[config.mk]
export PLATFORM = ihp-sg13g2
export DESIGN_NAME = lsu_access_sequencer
export DESIGN_NICKNAME = d
export VERILOG_FILES = /design/src/rtl/lsu_access_sequencer.sv
export SDC_FILE = /design/constraint.sdc
export NUM_CORES = 1
export LEC_CHECK = 0
export BUFFER_PORTS_ARGS = -buffer_cell sg13g2_buf_2
export CAP_MARGIN = 20
export CORE_MARGIN = 20
export CORE_UTILIZATION = 56
export DETAILED_ROUTE_END_ITERATION = 10
export PLACE_DENSITY = 0.8
export SETUP_SLACK_MARGIN = 0.15
export SYNTH_ARGS = -nofsm -noshare
export SYNTH_HDL_FRONTEND = slang
export SYNTH_SLANG_ARGS = --single-unit
[constraint.sdc]
create_clock -name clk_i -period 1.55 [get_ports clk_i]
set_input_delay 0.155 -clock clk_i [delete_from_list [all_inputs] [get_ports clk_i]]
set_output_delay 0.155 -clock clk_i [all_outputs]
set_load 0.03 [all_outputs]
[src/rtl/lsu_access_sequencer.sv]
// Load/store sequencer: turns one core access into one or two aligned word beats
// on a req/gnt/rvalid data bus (one outstanding beat) and returns extended load data.
module lsu_access_sequencer #(
  parameter int XLEN               = 32,
  parameter bit SUPPORT_MISALIGNED = 1'b1
) (
  input  logic            clk_i,
  input  logic            rst_ni,
  input  logic            lsu_valid_i,
  output logic            lsu_ready_o,
  input  logic [XLEN-1:0] lsu_addr_i,
  input  logic            lsu_we_i,
  input  logic [1:0]      lsu_size_i,
  input  logic            lsu_unsigned_i,
  input  logic [XLEN-1:0] lsu_wdata_i,
  output logic            lsu_done_o,
  output logic            lsu_err_o,
  output logic [XLEN-1:0] lsu_rdata_o,
  output logic            mem_req_o,
  output logic [XLEN-1:0] mem_addr_o,
  output logic            mem_we_o,
  output logic [3:0]      mem_be_o,
  output logic [XLEN-1:0] mem_wdata_o,
  input  logic            mem_gnt_i,
  input  logic            mem_rvalid_i,
  input  logic [XLEN-1:0] mem_rdata_i,
  output logic [2:0]      dbg_state_o
);

  // Handshakes: a core request transfers on a rising edge with lsu_valid_i && lsu_ready_o.
  // A bus beat holds mem_req_o and its fields stable until the edge where mem_gnt_i is high;
  // a granted read returns exactly one mem_rvalid_i, taken only in the matching WAIT state.

  typedef enum logic [2:0] {
    IDLE  = 3'd0,
    REQ1  = 3'd1,
    WAIT1 = 3'd2,
    REQ2  = 3'd3,
    WAIT2 = 3'd4,
    DONE  = 3'd5,
    ERR   = 3'd6
  } state_t;

  state_t state_q, state_d;

  logic [XLEN-1:0] addr_q;
  logic            we_q;
  logic [1:0]      size_q;
  logic            uns_q;
  logic [XLEN-1:0] wdata_q;
  logic [XLEN-1:0] rdata1_q;
  logic [23:0]     rdata2_q;
  logic [XLEN-1:0] rdata_q;

  logic            accept;
  logic [1:0]      in_off;
  logic            in_misaligned;
  logic            in_illegal;

  logic [1:0]      off;
  logic [3:0]      lane_m;
  logic [2:0]      nbytes;
  logic            spans;
  logic [7:0]      mask64;
  logic [2*XLEN-1:0] wd64;
  logic [XLEN-1:0] word_addr;

  logic [XLEN-1:0] rdata1_n;
  logic [23:0]     rdata2_n;
  logic [XLEN-1:0] merged;
  logic [XLEN-1:0] extended;

  // Request decode on the incoming (not yet registered) fields
  always_comb begin
    in_off        = lsu_addr_i[1:0];
    in_misaligned = ((lsu_size_i == 2'b01) && in_off[0]) ||
                    ((lsu_size_i == 2'b10) && (in_off != 2'b00));
    in_illegal    = (lsu_size_i == 2'b11) || (!SUPPORT_MISALIGNED && in_misaligned);
    accept        = lsu_valid_i && lsu_ready_o;
  end

  // Lane maps for the registered access
  always_comb begin
    off = addr_q[1:0];
    case (size_q)
      2'b00:   begin lane_m = 4'b0001; nbytes = 3'd1; end
      2'b01:   begin lane_m = 4'b0011; nbytes = 3'd2; end
      default: begin lane_m = 4'b1111; nbytes = 3'd4; end
    endcase
    spans     = ({1'b0, off} + nbytes) > 3'd4;
    mask64    = {4'b0000, lane_m} << off;
    wd64      = {{XLEN{1'b0}}, wdata_q} << {off, 3'b000};
    word_addr = {addr_q[XLEN-1:2], 2'b00};
  end

  // Load merge uses the word arriving this cycle so the result can be registered into DONE
  always_comb begin
    rdata1_n = rdata1_q;
    rdata2_n = rdata2_q;
    if (state_q == WAIT1 && mem_rvalid_i) rdata1_n = mem_rdata_i;
    if (state_q == WAIT2 && mem_rvalid_i) rdata2_n = mem_rdata_i[23:0];
    case (off)
      2'd0:    merged = rdata1_n;
      2'd1:    merged = {rdata2_n[7:0],  rdata1_n[31:8]};
      2'd2:    merged = {rdata2_n[15:0], rdata1_n[31:16]};
      default: merged = {rdata2_n[23:0], rdata1_n[31:24]};
    endcase
    case (size_q)
      2'b00:   extended = {{24{~uns_q & merged[7]}},  merged[7:0]};
      2'b01:   extended = {{16{~uns_q & merged[15]}}, merged[15:0]};
      default: extended = merged;
    endcase
  end

  always_ff @(posedge clk_i or negedge rst_ni) begin
    if (!rst_ni) state_q <= IDLE;
    else         state_q <= state_d;
  end

  always_comb begin
    state_d = state_q;
    case (state_q)
      IDLE:  if (accept) state_d = in_illegal ? ERR : REQ1;
      REQ1:  if (mem_gnt_i) state_d = we_q ? (spans ? REQ2 : DONE) : WAIT1;
      WAIT1: if (mem_rvalid_i) state_d = spans ? REQ2 : DONE;
      REQ2:  if (mem_gnt_i) state_d = we_q ? DONE : WAIT2;
      WAIT2: if (mem_rvalid_i) state_d = DONE;
      DONE:  state_d = IDLE;
      ERR:   state_d = IDLE;
      default: state_d = IDLE;
    endcase
  end

  always_comb begin
    lsu_ready_o = 1'b0;
    lsu_done_o  = 1'b0;
    lsu_err_o   = 1'b0;
    mem_req_o   = 1'b0;
    mem_addr_o  = '0;
    mem_we_o    = 1'b0;
    mem_be_o    = 4'b0000;
    mem_wdata_o = '0;
    case (state_q)
      IDLE: lsu_ready_o = 1'b1;
      REQ1: begin
        mem_req_o   = 1'b1;
        mem_addr_o  = word_addr;
        mem_we_o    = we_q;
        mem_be_o    = mask64[3:0];
        mem_wdata_o = wd64[XLEN-1:0];
      end
      REQ2: begin
        mem_req_o   = 1'b1;
        mem_addr_o  = word_addr + 32'd4;
        mem_we_o    = we_q;
        mem_be_o    = mask64[7:4];
        mem_wdata_o = wd64[2*XLEN-1:XLEN];
      end
      DONE: lsu_done_o = 1'b1;
      ERR:  lsu_err_o  = 1'b1;
      default: ;
    endcase
  end

  assign lsu_rdata_o = rdata_q;
  assign dbg_state_o = state_q;

  always_ff @(posedge clk_i or negedge rst_ni) begin
    if (!rst_ni) begin
      addr_q   <= '0;
      we_q     <= 1'b0;
      size_q   <= 2'b00;
      uns_q    <= 1'b0;
      wdata_q  <= '0;
      rdata1_q <= '0;
      rdata2_q <= '0;
      rdata_q  <= '0;
    end else begin
      if (accept) begin
        addr_q   <= lsu_addr_i;
        we_q     <= lsu_we_i;
        size_q   <= lsu_size_i;
        uns_q    <= lsu_unsigned_i;
        wdata_q  <= lsu_wdata_i;
        rdata1_q <= '0;
        rdata2_q <= '0;
      end else begin
        rdata1_q <= rdata1_n;
        rdata2_q <= rdata2_n;
      end
      // Result lives only for the DONE cycle of a load; zero otherwise
      rdata_q <= (state_d == DONE && !we_q) ? extended : '0;
    end
  end

  // Read data while a request is still outstanding is a bus protocol violation
  rvalid_during_req: assert property (@(posedge clk_i) disable iff (!rst_ni)
    !(mem_rvalid_i && mem_req_o));

endmodule

# After elaboration in Yosys (flattened, before gate mapping)
# Cells that the tools add are included.
# totals
memories	0
output_inout_bits	108
word_cells	64
ram_bits	0
latch_bits	0
input_bits	105
romBits	0
regBits	159
# classes
shift	2
bitwise	3
n_eq_ne	11
n_mux	27
n_lt_le_gt_ge	1
n_mul	0
div	0
n_addsub	2
reduce_logical	9
# op_table
op	count
one-hot mux 32 bit (2 select lines)	3
two-way mux 32 bit	3
one-hot mux 32 bit (3 select lines)	1
left shift 32 x 5 -> 64 bit	1
two-way mux 24 bit	2
adder 32 x 3 -> 32 bit (second input constant)	1
two-way mux 3 bit	8
one-hot mux 4 bit (2 select lines)	2
one-hot mux 3 bit (5 select lines)	1
equality test 3 bit (second input constant)	4
left shift 4 x 2 -> 8 bit	1
equality test 3 x 2 -> 1 bit (second input constant)	2
two-way mux 1 bit	6
one-hot mux 3 bit (2 select lines)	1
equality test 2 x 1 -> 1 bit (second input constant)	2
equality test 2 bit (second input constant)	2
logical AND 1 bit	4
zero test 2 bit	2
adder 2 x 3 -> 3 bit	1
equality test 3 x 1 -> 1 bit (second input constant)	1
greater-than comparator 3 bit (second input constant)	1
zero test 3 bit	1
bitwise AND 1 bit	2
OR reduction 2 bit	1
2 further kinds	2

# Depth between registers and ports, before layout
# Gate-level depths: netlist of run 1.
# logic_depth
depth_word	11
ltp_mapped	12
mapped_depth_nobuf	8

# Worst setup path before layout of run 1
# OpenSTA, ideal clock, no wires.
# synth_timing
path_type	register -> output
startpoint	register state_q[1], in the netlist dbg_state_o[1]
endpoint	output mem_addr_o[22]
path_buffers	2
required_ns	1.395
arrival_time_ns	1.470
setup_slack_ns	-0.075
path_stages_with_launch	9
path_cell_list	dfrbpq_1 > buf_8 > and4_1 > buf_8 > nand4_1 > nor3_2 > nand4_1 > xor2_1 > nor2_1
# synth_via
elab_chain_len	2
word_cells_on_any_way	3
classes_between	eq/ne: 2; mux: 1
# synth_lines
element	line_no	rtl
start, declared	44	state_t state_q, state_d;
start signal, assigned	117	else state_q <= state_d;
equality test 3 x 2 -> 1 bit or equality test 3 x 1 -> 1 bit (tied branches)	143	case (state_q)
one-hot mux 32 bit (2 select lines) *	143	
end, declared	20	output logic [XLEN-1:0] mem_addr_o,
# Every way passes the cells marked *; elsewhere a longest branch is shown, timed or not.

# Worst setup path after layout of run 1
# layout_timing
startpoint	register addr_q[13]
endpoint	output mem_addr_o[29]
# layout_via
elab_chain_len	2
# layout_lines
element	line_no	rtl
start, declared	46	logic [XLEN-1:0] addr_q;
start signal, assigned	180	addr_q <= lsu_addr_i;
adder 32 x 3 -> 32 bit	154	mem_addr_o = word_addr + 32'd4;
one-hot mux 32 bit (2 select lines)	143	
# Every way passes these cells.

==> results of run 1 <==
[cells by family after synthesis]
logic type,count (synthesis),share of synthesized area
xor+xnor,30,0.0267
compound gates,129,0.0771
other cells,1,0.000446
flops,159,0.478
mux,179,0.222
buf+inv,90,0.0520
simple gates,278,0.144
[placed cells by master (no fill, tap or decap), drive strengths merged, types with 8 or more instances in the layout]
cell type    Yosys  layout
inv             18      19
dlygate4sd3      0      71
nor2            54      54
and2            71      71
mux4            18      18
xnor2           15      15
nor2b           14      14
a221oi           8       8
buf             72     535
nand4            8       8
a22oi           19      19
a21oi           48      48
nand2           90      90
mux2           161     161
xor2            15      15
nand3           15      15
o21ai           53      53
dfrbpq         159     159
[worst max-delay path by stage]
stage / startpoint / end / slack [ns] / depth (start not counted)
after floorplan: dbg_state_o[1] / mem_addr_o[22] / 0.06 / 8
after global placement: mem_rvalid_i / lsu_rdata_o[13] / 0.03 / 9
after detailed placement: addr_q[14] / mem_addr_o[31] / -0.03 / 8
after CTS: addr_q[13] / mem_addr_o[20] / -0.22 / 10
after global routing: addr_q[3] / mem_addr_o[13] / -0.71 / 10
final: addr_q[13] / mem_addr_o[29] / -0.57 / 10
[power breakdown]
group	internal [mW]	switching (mW)	total, mW
Combinational	6.59	5.89	12.5
Sequential	7.89	0.945	8.84
Clock	3.08	1.55	4.62
Total	17.6	8.38	25.9
[synthesized netlist by cell type (8+ instances only)]
library cell,count,share of area
a21oi_1,47,0.026
a221oi_1,8,0.0071
a22oi_1,19,0.013
and2_1,71,0.040
buf_1,36,0.016
buf_2,17,0.0095
buf_4,13,0.012
dfrbpq_1,159,0.48
inv_1,16,0.0053
mux2_1,158,0.18
mux4_1,18,0.042
nand2_1,90,0.040
nand3_1,15,0.0084
nand4_1,8,0.0053
nor2_1,52,0.023
nor2b_1,14,0.0078
o21ai_1,53,0.030
xnor2_1,15,0.013
xor2_1,15,0.013
[layer usage]
| metal | track usage | part of all wire | vias to the layer above |
|---|---|---|---|
| Metal5 | 0 | 0.0027 | - |
| Metal4 | 0.0140 | 0.15 | 28 |
| Metal3 | 0.186 | 0.36 | 1009 |
| Metal2 | 0.370 | 0.49 | 5032 |
| Metal1 | - | - | 4237 |
[worst max-delay path, stage by stage, from the launching register on]
cell	delay, ns
dfrbpq_1	0.23
nand4_1	0.22
nor4_2	0.19
buf_2	0.15
nand4_1	0.15
buf_2	0.16
buf_8	0.09
nor2_2	0.05
xnor2_1	0.10
nor2_1	0.12
buf_2	0.14
[layout make-up]
class	count	area [sq um]
multi-input cells	616	8160
flip-flops and latches	159	7820
repair buffers	555	7800
fillers	605	2830
clock buffers	51	1520
inverters	18	116
tie cells	2	14.5
clock inverters	1	5.44
[registers in the layout, indices dropped and copies added, names as in the netlist, 2 cells and up]
register,cells
addr_q,32
lsu_rdata_o,32
rdata1_q,32
wdata_q,32
rdata2_q,24
dbg_state_o,3
size_q,2
[repair_timing]
item                                    CTS  global route
endpoints found under the setup margin  141           206
setup buffers                            57            65
pin swaps                                43            69
resized for setup                       235           208
hold endpoints to repair                 71             0
hold buffers                             71             0
[through the flow]
step	instances	util	power, mW	hold WS, ns	setup WS, ns
floorplan	867	-	14.4	0.251	0.0627
global placement	1157	0.665	16.4	0.300	0.0343
detailed placement	1157	0.665	16.6	0.307	-0.0273
CTS	1337	0.821	22.7	0.0314	-0.217
global route	1402	0.900	26.7	0.0498	-0.706
finish	1402	0.900	25.9	0.0759	-0.574
==> summary.txt, run 1 <==
Vias in the first global route = 8736
R2r setup slk = -0.19 ns
DIE AREA = 44300 sq um
Max clock buf depth = 3
Worst-margin pin slew = 0.446 ns
Clk sinks = 159
Final slew viol count = 0
R2r worst-path depth = 12
Total CTS buffers = 49
Placed Area = 18800 sq um
Starting Density = 0.576
Max Cap Violations = 0
Share of cells above drive strength 1 = 0.393
Hold path cells = 3
Final worst slack = -0.574 ns
Largest net degree at the start of global routing = 17
Final net count = 1506
Initial antenna violation count = 0
H-tree depth = 5
Final Skew = 0.00962 ns
Worst-path fanout max = 4
Initial DRC Count = 1203
Finished Cell Area = 25400 sq um
Slew HR = 0.822
I/O pin cnt = 213
DR vias = 10300
Cell Rows = 44
Routed wl Metal4 = 8.83 mm
Sequential-to-total area share from yosys stat = 0.478
Tapcell Cnt = 0
Crit path DAT = 1.97 ns
Mapped cell area = 16300 sq um
WL Metal2 = 28.7 mm
Cells after Synth = 866
DR WL Metal3 = 21.4 mm
Worst vdd ir = 19.5 mV
Die width = 211 microns
RSZ-0062 raised after global routing = yes
Worst hold start = mem_gnt_i
Number of antenna-violating nets in the routed design = 0
Worst R2R End = lsu_rdata_o[13]
Yosys cell types = 35
Post-Route Setup TNS = -21.22 ns
Worst-path clk slew = 0.03 ns
Mean Syn Cell Area = 18.8 sq um
Min Tclk post-route = 2.12 ns
Routed len/inst = 42.2 microns
Violations in the final reports = fanout limit, setup timing
Fmax = 471 MHz
Fin. Hold Viols = 0
Root cell of the clock tree = buf_8
Final GP Congestion = 0.579
Final HPWL DP = 29.2 mm
Worst r2r src = dbg_state_o[1]
Setup violators final = 145
DRC Markers = 0
Pwr Density = 1020 nW/um^2
Hold Path End = dbg_state_o[2]
Grt total ovfl = 0
GR Util All Layers = 0.137
Routed Wire Length = 59.1 mm
CP required = 1.39 ns
First-pass GRT wire length = 68.6 mm
Startpoint Class = flop
Status = finished with violations
Clock Latency Late Sink = 0.38 ns
Hold/Removal Path Class = in -> reg
DR vias/cell = 7.35
Max-fanout violation count = 1
Flop and latch count out of synthesis = 159
Core box area = 28300 sq um
CTS tree = done
DR pass1 iterations = 5
Die Y = 211 microns
Crit end category = output port
Ant. Diodes = 0
Top FF cell, synth = dfrbpq_1
Leak pwr = 525 nW
Ys Warns = 1
Worst Setup Path Type = reg -> out
IO Port Bufs = 210
Syn-to-layout area delta = 56.1%
Fin crit share = 1.37
Power figures use the tool's default switching activity.
==> run 2: changes to the inputs <==
Settings changed: PLACE_DENSITY 0.8 to 0.83.
Clock period 1.55 ns to 2 ns, I/O delays scaled along.
==> summary.txt, run 2 (synthesis gave the netlist of run 1 again) <==
Tapcell Cnt = 0
WL Metal2 = 23.4 mm
Worst vdd ir = 14.8 mV
Worst-margin pin slew = 0.489 ns
Worst hold start = lsu_addr_i[4]
Cell Rows = 44
Routed wl Metal4 = 4.28 mm
H-tree depth = 5
Final worst slack = -0.154 ns
Violations in the final reports = fanout limit, setup timing
Slew HR = 0.805
Hold path cells = 2
DR WL Metal3 = 18.8 mm
Grt total ovfl = 0
Initial DRC Count = 770
DR pass1 iterations = 5
Most frequent cells in the layout = buf_2, mux2_1, dfrbpq_1
Crit path cell chain = nand4_1, buf_2, nor4_2, nand4_1, buf_1, buf_8, nor3_2, xnor2_1, nor2_1, buf_2
Final net count = 1389
Core box area = 28300 sq um
Max clock buf depth = 3
R2r worst-path depth = 8
Fin crit share = 1.08
Hold Path End = addr_q[4]
Slowest stage delay, CP = 0.23 ns
Routed len/inst = 36.2 microns
Crit end category = output port
Setup violators final = 10
Number of antenna-violating nets in the routed design = 0
Share of cells above drive strength 1 = 0.274
Commonest non-fill, non-tap cell in the layout = buf_2
Fill cells = 1031
Routed Wire Length = 46.5 mm
Die width = 211 microns
Worst R2R End = addr_q[21]
Final HPWL DP = 29.3 mm
RSZ-0062 raised after global routing = yes
DIE AREA = 44300 sq um
Ant. Diodes = 0
Critical path's slowest cell = dfrbpq_1
Pre-CTS setup slack = 0.173 ns
DR vias/cell = 6.85
Clock Latency Late Sink = 0.38 ns
Hold/Removal Path Class = in -> reg
Status = finished with violations
CP required = 1.80 ns
Final slew viol count = 0
IO Port Bufs = 210
Final GP Congestion = 0.584
Pwr Density = 785 nW/um^2
Family with the most delay on the worst path = simple AND/OR/NAND/NOR gates
Largest net degree at the start of global routing = 17
Final Skew = 0.0163 ns
Worst-path clk slew = 0.03 ns
GR Util All Layers = 0.120
DRC Markers = 0
Syn-to-layout area delta = 32.9%
Starting Density = 0.576
Fmax = 464 MHz
Clk sinks = 159
Initial antenna violation count = 0
First-pass GRT wire length = 60.9 mm
R2r setup slk = 0.26 ns
Startpoint Class = flop
Leak pwr = 626 nW
Root cell of the clock tree = buf_8
Min Tclk post-route = 2.15 ns
Worst-path fanout max = 4
Max-fanout violation count = 1
Vias in the first global route = 8175
Worst Setup Path Type = reg -> out
DR vias = 8788
CTS tree = done
PnR Total Power = 17.0 mW
Max Cap Violations = 0
Die Y = 211 microns
Crit path DAT = 1.95 ns
I/O pin cnt = 213
Buf+Inv Stages, Crit Path = 4
Total CTS buffers = 49
Worst r2r src = dbg_state_o[1]
Fin. Hold Viols = 0
==> run 2: cell count changes in the layout (fill, tap and decap cells not counted), sizes merged <==
cell and change:
buf -108, dlygate4sd3 -11
==> run 2: cell type report <==
type | instances | area [sq um] | share of cell area
Clock buffer | 49 | 1500 | 0.0695
Clock inverter | 1 | 5.44 | 0.000251
Inverter | 18 | 114 | 0.00528
Multi-Input combinational cell | 616 | 7760 | 0.359
Sequential cell | 159 | 7810 | 0.361
Tie cell | 2 | 14.5 | 0.000671
Timing Repair Buffer | 438 | 4430 | 0.205
==> run 2: what timing repair did <==
action	in CTS	in global routing
setup buffers	33	18
gates resized for setup	32	59
pin swaps	18	29
hold endpoints to repair	42	18
setup endpoints to repair	52	83
hold buffers	42	18
==> run 2: worst max path at each step <==
stage                   startpoint              to  slack, ns  cells after the start
floorplan           dbg_state_o[1]  mem_addr_o[22]       0.33                      8
CTS                      addr_q[4]  mem_addr_o[31]       0.05                      8
finish                  addr_q[14]  mem_addr_o[30]      -0.15                     10
global route            addr_q[14]  mem_addr_o[30]      -0.25                     10
global placement        addr_q[11]  mem_addr_o[31]       0.25                      7
detailed placement  dbg_state_o[1]  mem_addr_o[31]       0.17                      7
==> run 2: where the power goes <==
| group | switching [mW] | total (mW) | internal, mW |
|---|---|---|---|
| sequential | 0.707 | 6.82 | 6.12 |
| clock | 1.13 | 3.50 | 2.37 |
| combinational | 3.50 | 6.66 | 3.16 |
| total | 5.33 | 17.0 | 11.7 |
==> run 2: layer usage <==
metal,vias to the layer above,GRT usage,share of wire
Metal1,3988,-,-
Metal2,4208,0.311,0.50
Metal4,14,0.00547,0.092
Metal5,-,0,0.00097
Metal3,578,0.178,0.40
==> run 2: through the flow <==
| step | util | cells | hold slack [ns] | setup TNS, ns | area [sq um] |
|---|---|---|---|---|---|
| floorplan | - | 867 | 0.285 | 0 | 16300 |
| global placement | 0.650 | 1122 | 0.311 | 0 | 18400 |
| detailed placement | 0.650 | 1122 | 0.308 | 0 | 18400 |
| CTS | 0.741 | 1247 | 0.000839 | 0 | 20900 |
| global route | 0.766 | 1283 | -0.00103 | -2.11 | 21600 |
| finish | 0.766 | 1283 | 0.0230 | -1.09 | 21600 |
==> run 3: changes to the inputs <==
Settings changed: RECOVER_POWER set to 50.
==> summary.txt, run 3 (synthesis gave the netlist of run 1 again) <==
DR pass1 iterations = 5
GR Util All Layers = 0.120
CP required = 1.80 ns
Status = finished with violations
Die Y = 211 microns
Initial antenna violation count = 0
Worst-margin pin slew = 0.499 ns
Fmax = 465 MHz
CTS tree = done
Final GP Congestion = 0.584
DR vias = 8820
Violations in the final reports = fanout limit, setup timing
Slew HR = 0.801
Clk sinks = 159
Largest net degree at the start of global routing = 17
Pre-CTS setup slack = 0.173 ns
Reg area = 7810 sq um
Worst-path clk slew = 0.03 ns
Setup violators final = 10
Hold/Removal Path Class = in -> reg
Max clock buf depth = 3
DIE AREA = 44300 sq um
Fin crit share = 1.08
Initial DRC Count = 766
Worst hold start = lsu_addr_i[4]
Number of antenna-violating nets in the routed design = 0
I/O pin cnt = 213
Total CTS buffers = 49
Worst r2r src = dbg_state_o[1]
Fill cells = 1059
Pwr Density = 786 nW/um^2
Cell Rows = 44
Leak pwr = 623 nW
Routed len/inst = 36.2 microns
Routed Wire Length = 46.4 mm
Root cell of the clock tree = buf_8
Max Cap Violations = 0
R2r worst-path depth = 10
Grt total ovfl = 0
Vias in the first global route = 8175
Startpoint Class = flop
Worst Setup Path Type = reg -> out
Most frequent cells in the layout = buf_2, buf_1, mux2_1
Final net count = 1389
Crit end category = output port
Final slew viol count = 0
Tapcell Cnt = 0
Crit path DAT = 1.95 ns
Final Skew = 0.0165 ns
RSZ-0062 raised after global routing = yes
Slowest stage delay, CP = 0.23 ns
Worst vdd ir = 14.7 mV
Clock Latency Late Sink = 0.38 ns
IO Port Bufs = 210
Final HPWL DP = 29.3 mm
First-pass GRT wire length = 60.9 mm
Min Tclk post-route = 2.15 ns
Syn-to-layout area delta = 32.4%
DR vias/cell = 6.87
Core box area = 28300 sq um
PnR Total Power = 17.0 mW
Ant. Diodes = 0
Critical Path Start = addr_q[14]
Commonest non-fill, non-tap cell in the layout = buf_2
Hold path cells = 2
H-tree depth = 5
Share of cells above drive strength 1 = 0.239
Footprint of the multi-input gates = 7750 sq um
Die width = 211 microns
Final worst slack = -0.150 ns
Crit path cell chain = nand4_1, buf_2, nor4_2, nand4_1, buf_1, buf_8, nor3_2, xnor2_1, nor2_1, buf_2
Fin. Hold Viols = 0
Starting Density = 0.576
Critical path's slowest cell = dfrbpq_1
Max-fanout violation count = 1
DRC Markers = 0
Worst-path fanout max = 4
==> run 3: cell types whose count changed in the layout (fill, tap and decap cells not counted) <==
cell     before  now
buf_1       128  171
buf_2       228  185
nand2_1      83   84
nand2_2       7    6
nor2_1       42   43
nor2_2       12   11
==> run 3: power breakdown <==
group	internal, mW	switching (mW)
Sequential	6.12	0.708
Combinational	3.14	3.50
Clock	2.37	1.12
==> run 3: worst max-delay path: cells and delay by family, from the launching register on <==
family        cells  cell delay (ns)
simple gates      5             0.72
buf+inv           4             0.48
flops             1             0.23
xor+xnor          1             0.12
==> run 3: metal layers <==
metal / up-vias / GRT usage / wire [microns]
Metal2: 4224 / 0.311 / 23300
Metal3: 589 / 0.178 / 18800
Metal5: - / 0 / 88
Metal4: 14 / 0.00547 / 4230
Metal1: 3993 / - / -
==> run 3: worst paths after layout <==
check                                  to  slack, ns
min in group asynchronous     rdata2_q[7]       0.18
min                             addr_q[4]       0.02
min reg2reg                   rdata1_q[7]       0.31
max reg2reg                lsu_rdata_o[8]       0.10
max in group asynchronous     wdata_q[30]       0.96
max                        mem_addr_o[30]      -0.15
==> run 3: per-stage QoR <==
step / TNS, ns / hold WS [ns] / instances / cell area (sq um) / util
final: -1.04 / 0.0234 / 1283 / 21600 / 0.763
after CTS: 0 / 0.000839 / 1247 / 20900 / 0.741
after detailed placement: 0 / 0.308 / 1122 / 18400 / 0.650
after global placement: 0 / 0.311 / 1122 / 18400 / 0.650
after global routing: -2.22 / -0.00103 / 1283 / 21600 / 0.763
after floorplan: 0 / 0.285 / 867 / 16300 / -
==> run 3: area by class of cell <==
| cell class | instances | share of cell area |
|---|---|---|
| inverters | 18 | 0.00530 |
| flip-flops and latches | 159 | 0.362 |
| tie cells | 2 | 0.000673 |
| repair buffers | 438 | 0.202 |
| multi-input cells | 616 | 0.360 |
| clock buffers | 49 | 0.0698 |
| clock inverters | 1 | 0.000252 |
==> run 3: what timing repair did <==
| action | CTS | global route |
|---|---|---|
| setup endpoints to repair | 52 | 83 |
| setup buffers | 33 | 18 |
| gates resized for setup | 32 | 59 |
| pin swaps | 18 | 29 |
| endpoints found under the hold margin | 42 | 18 |
| hold buffers | 42 | 18 |
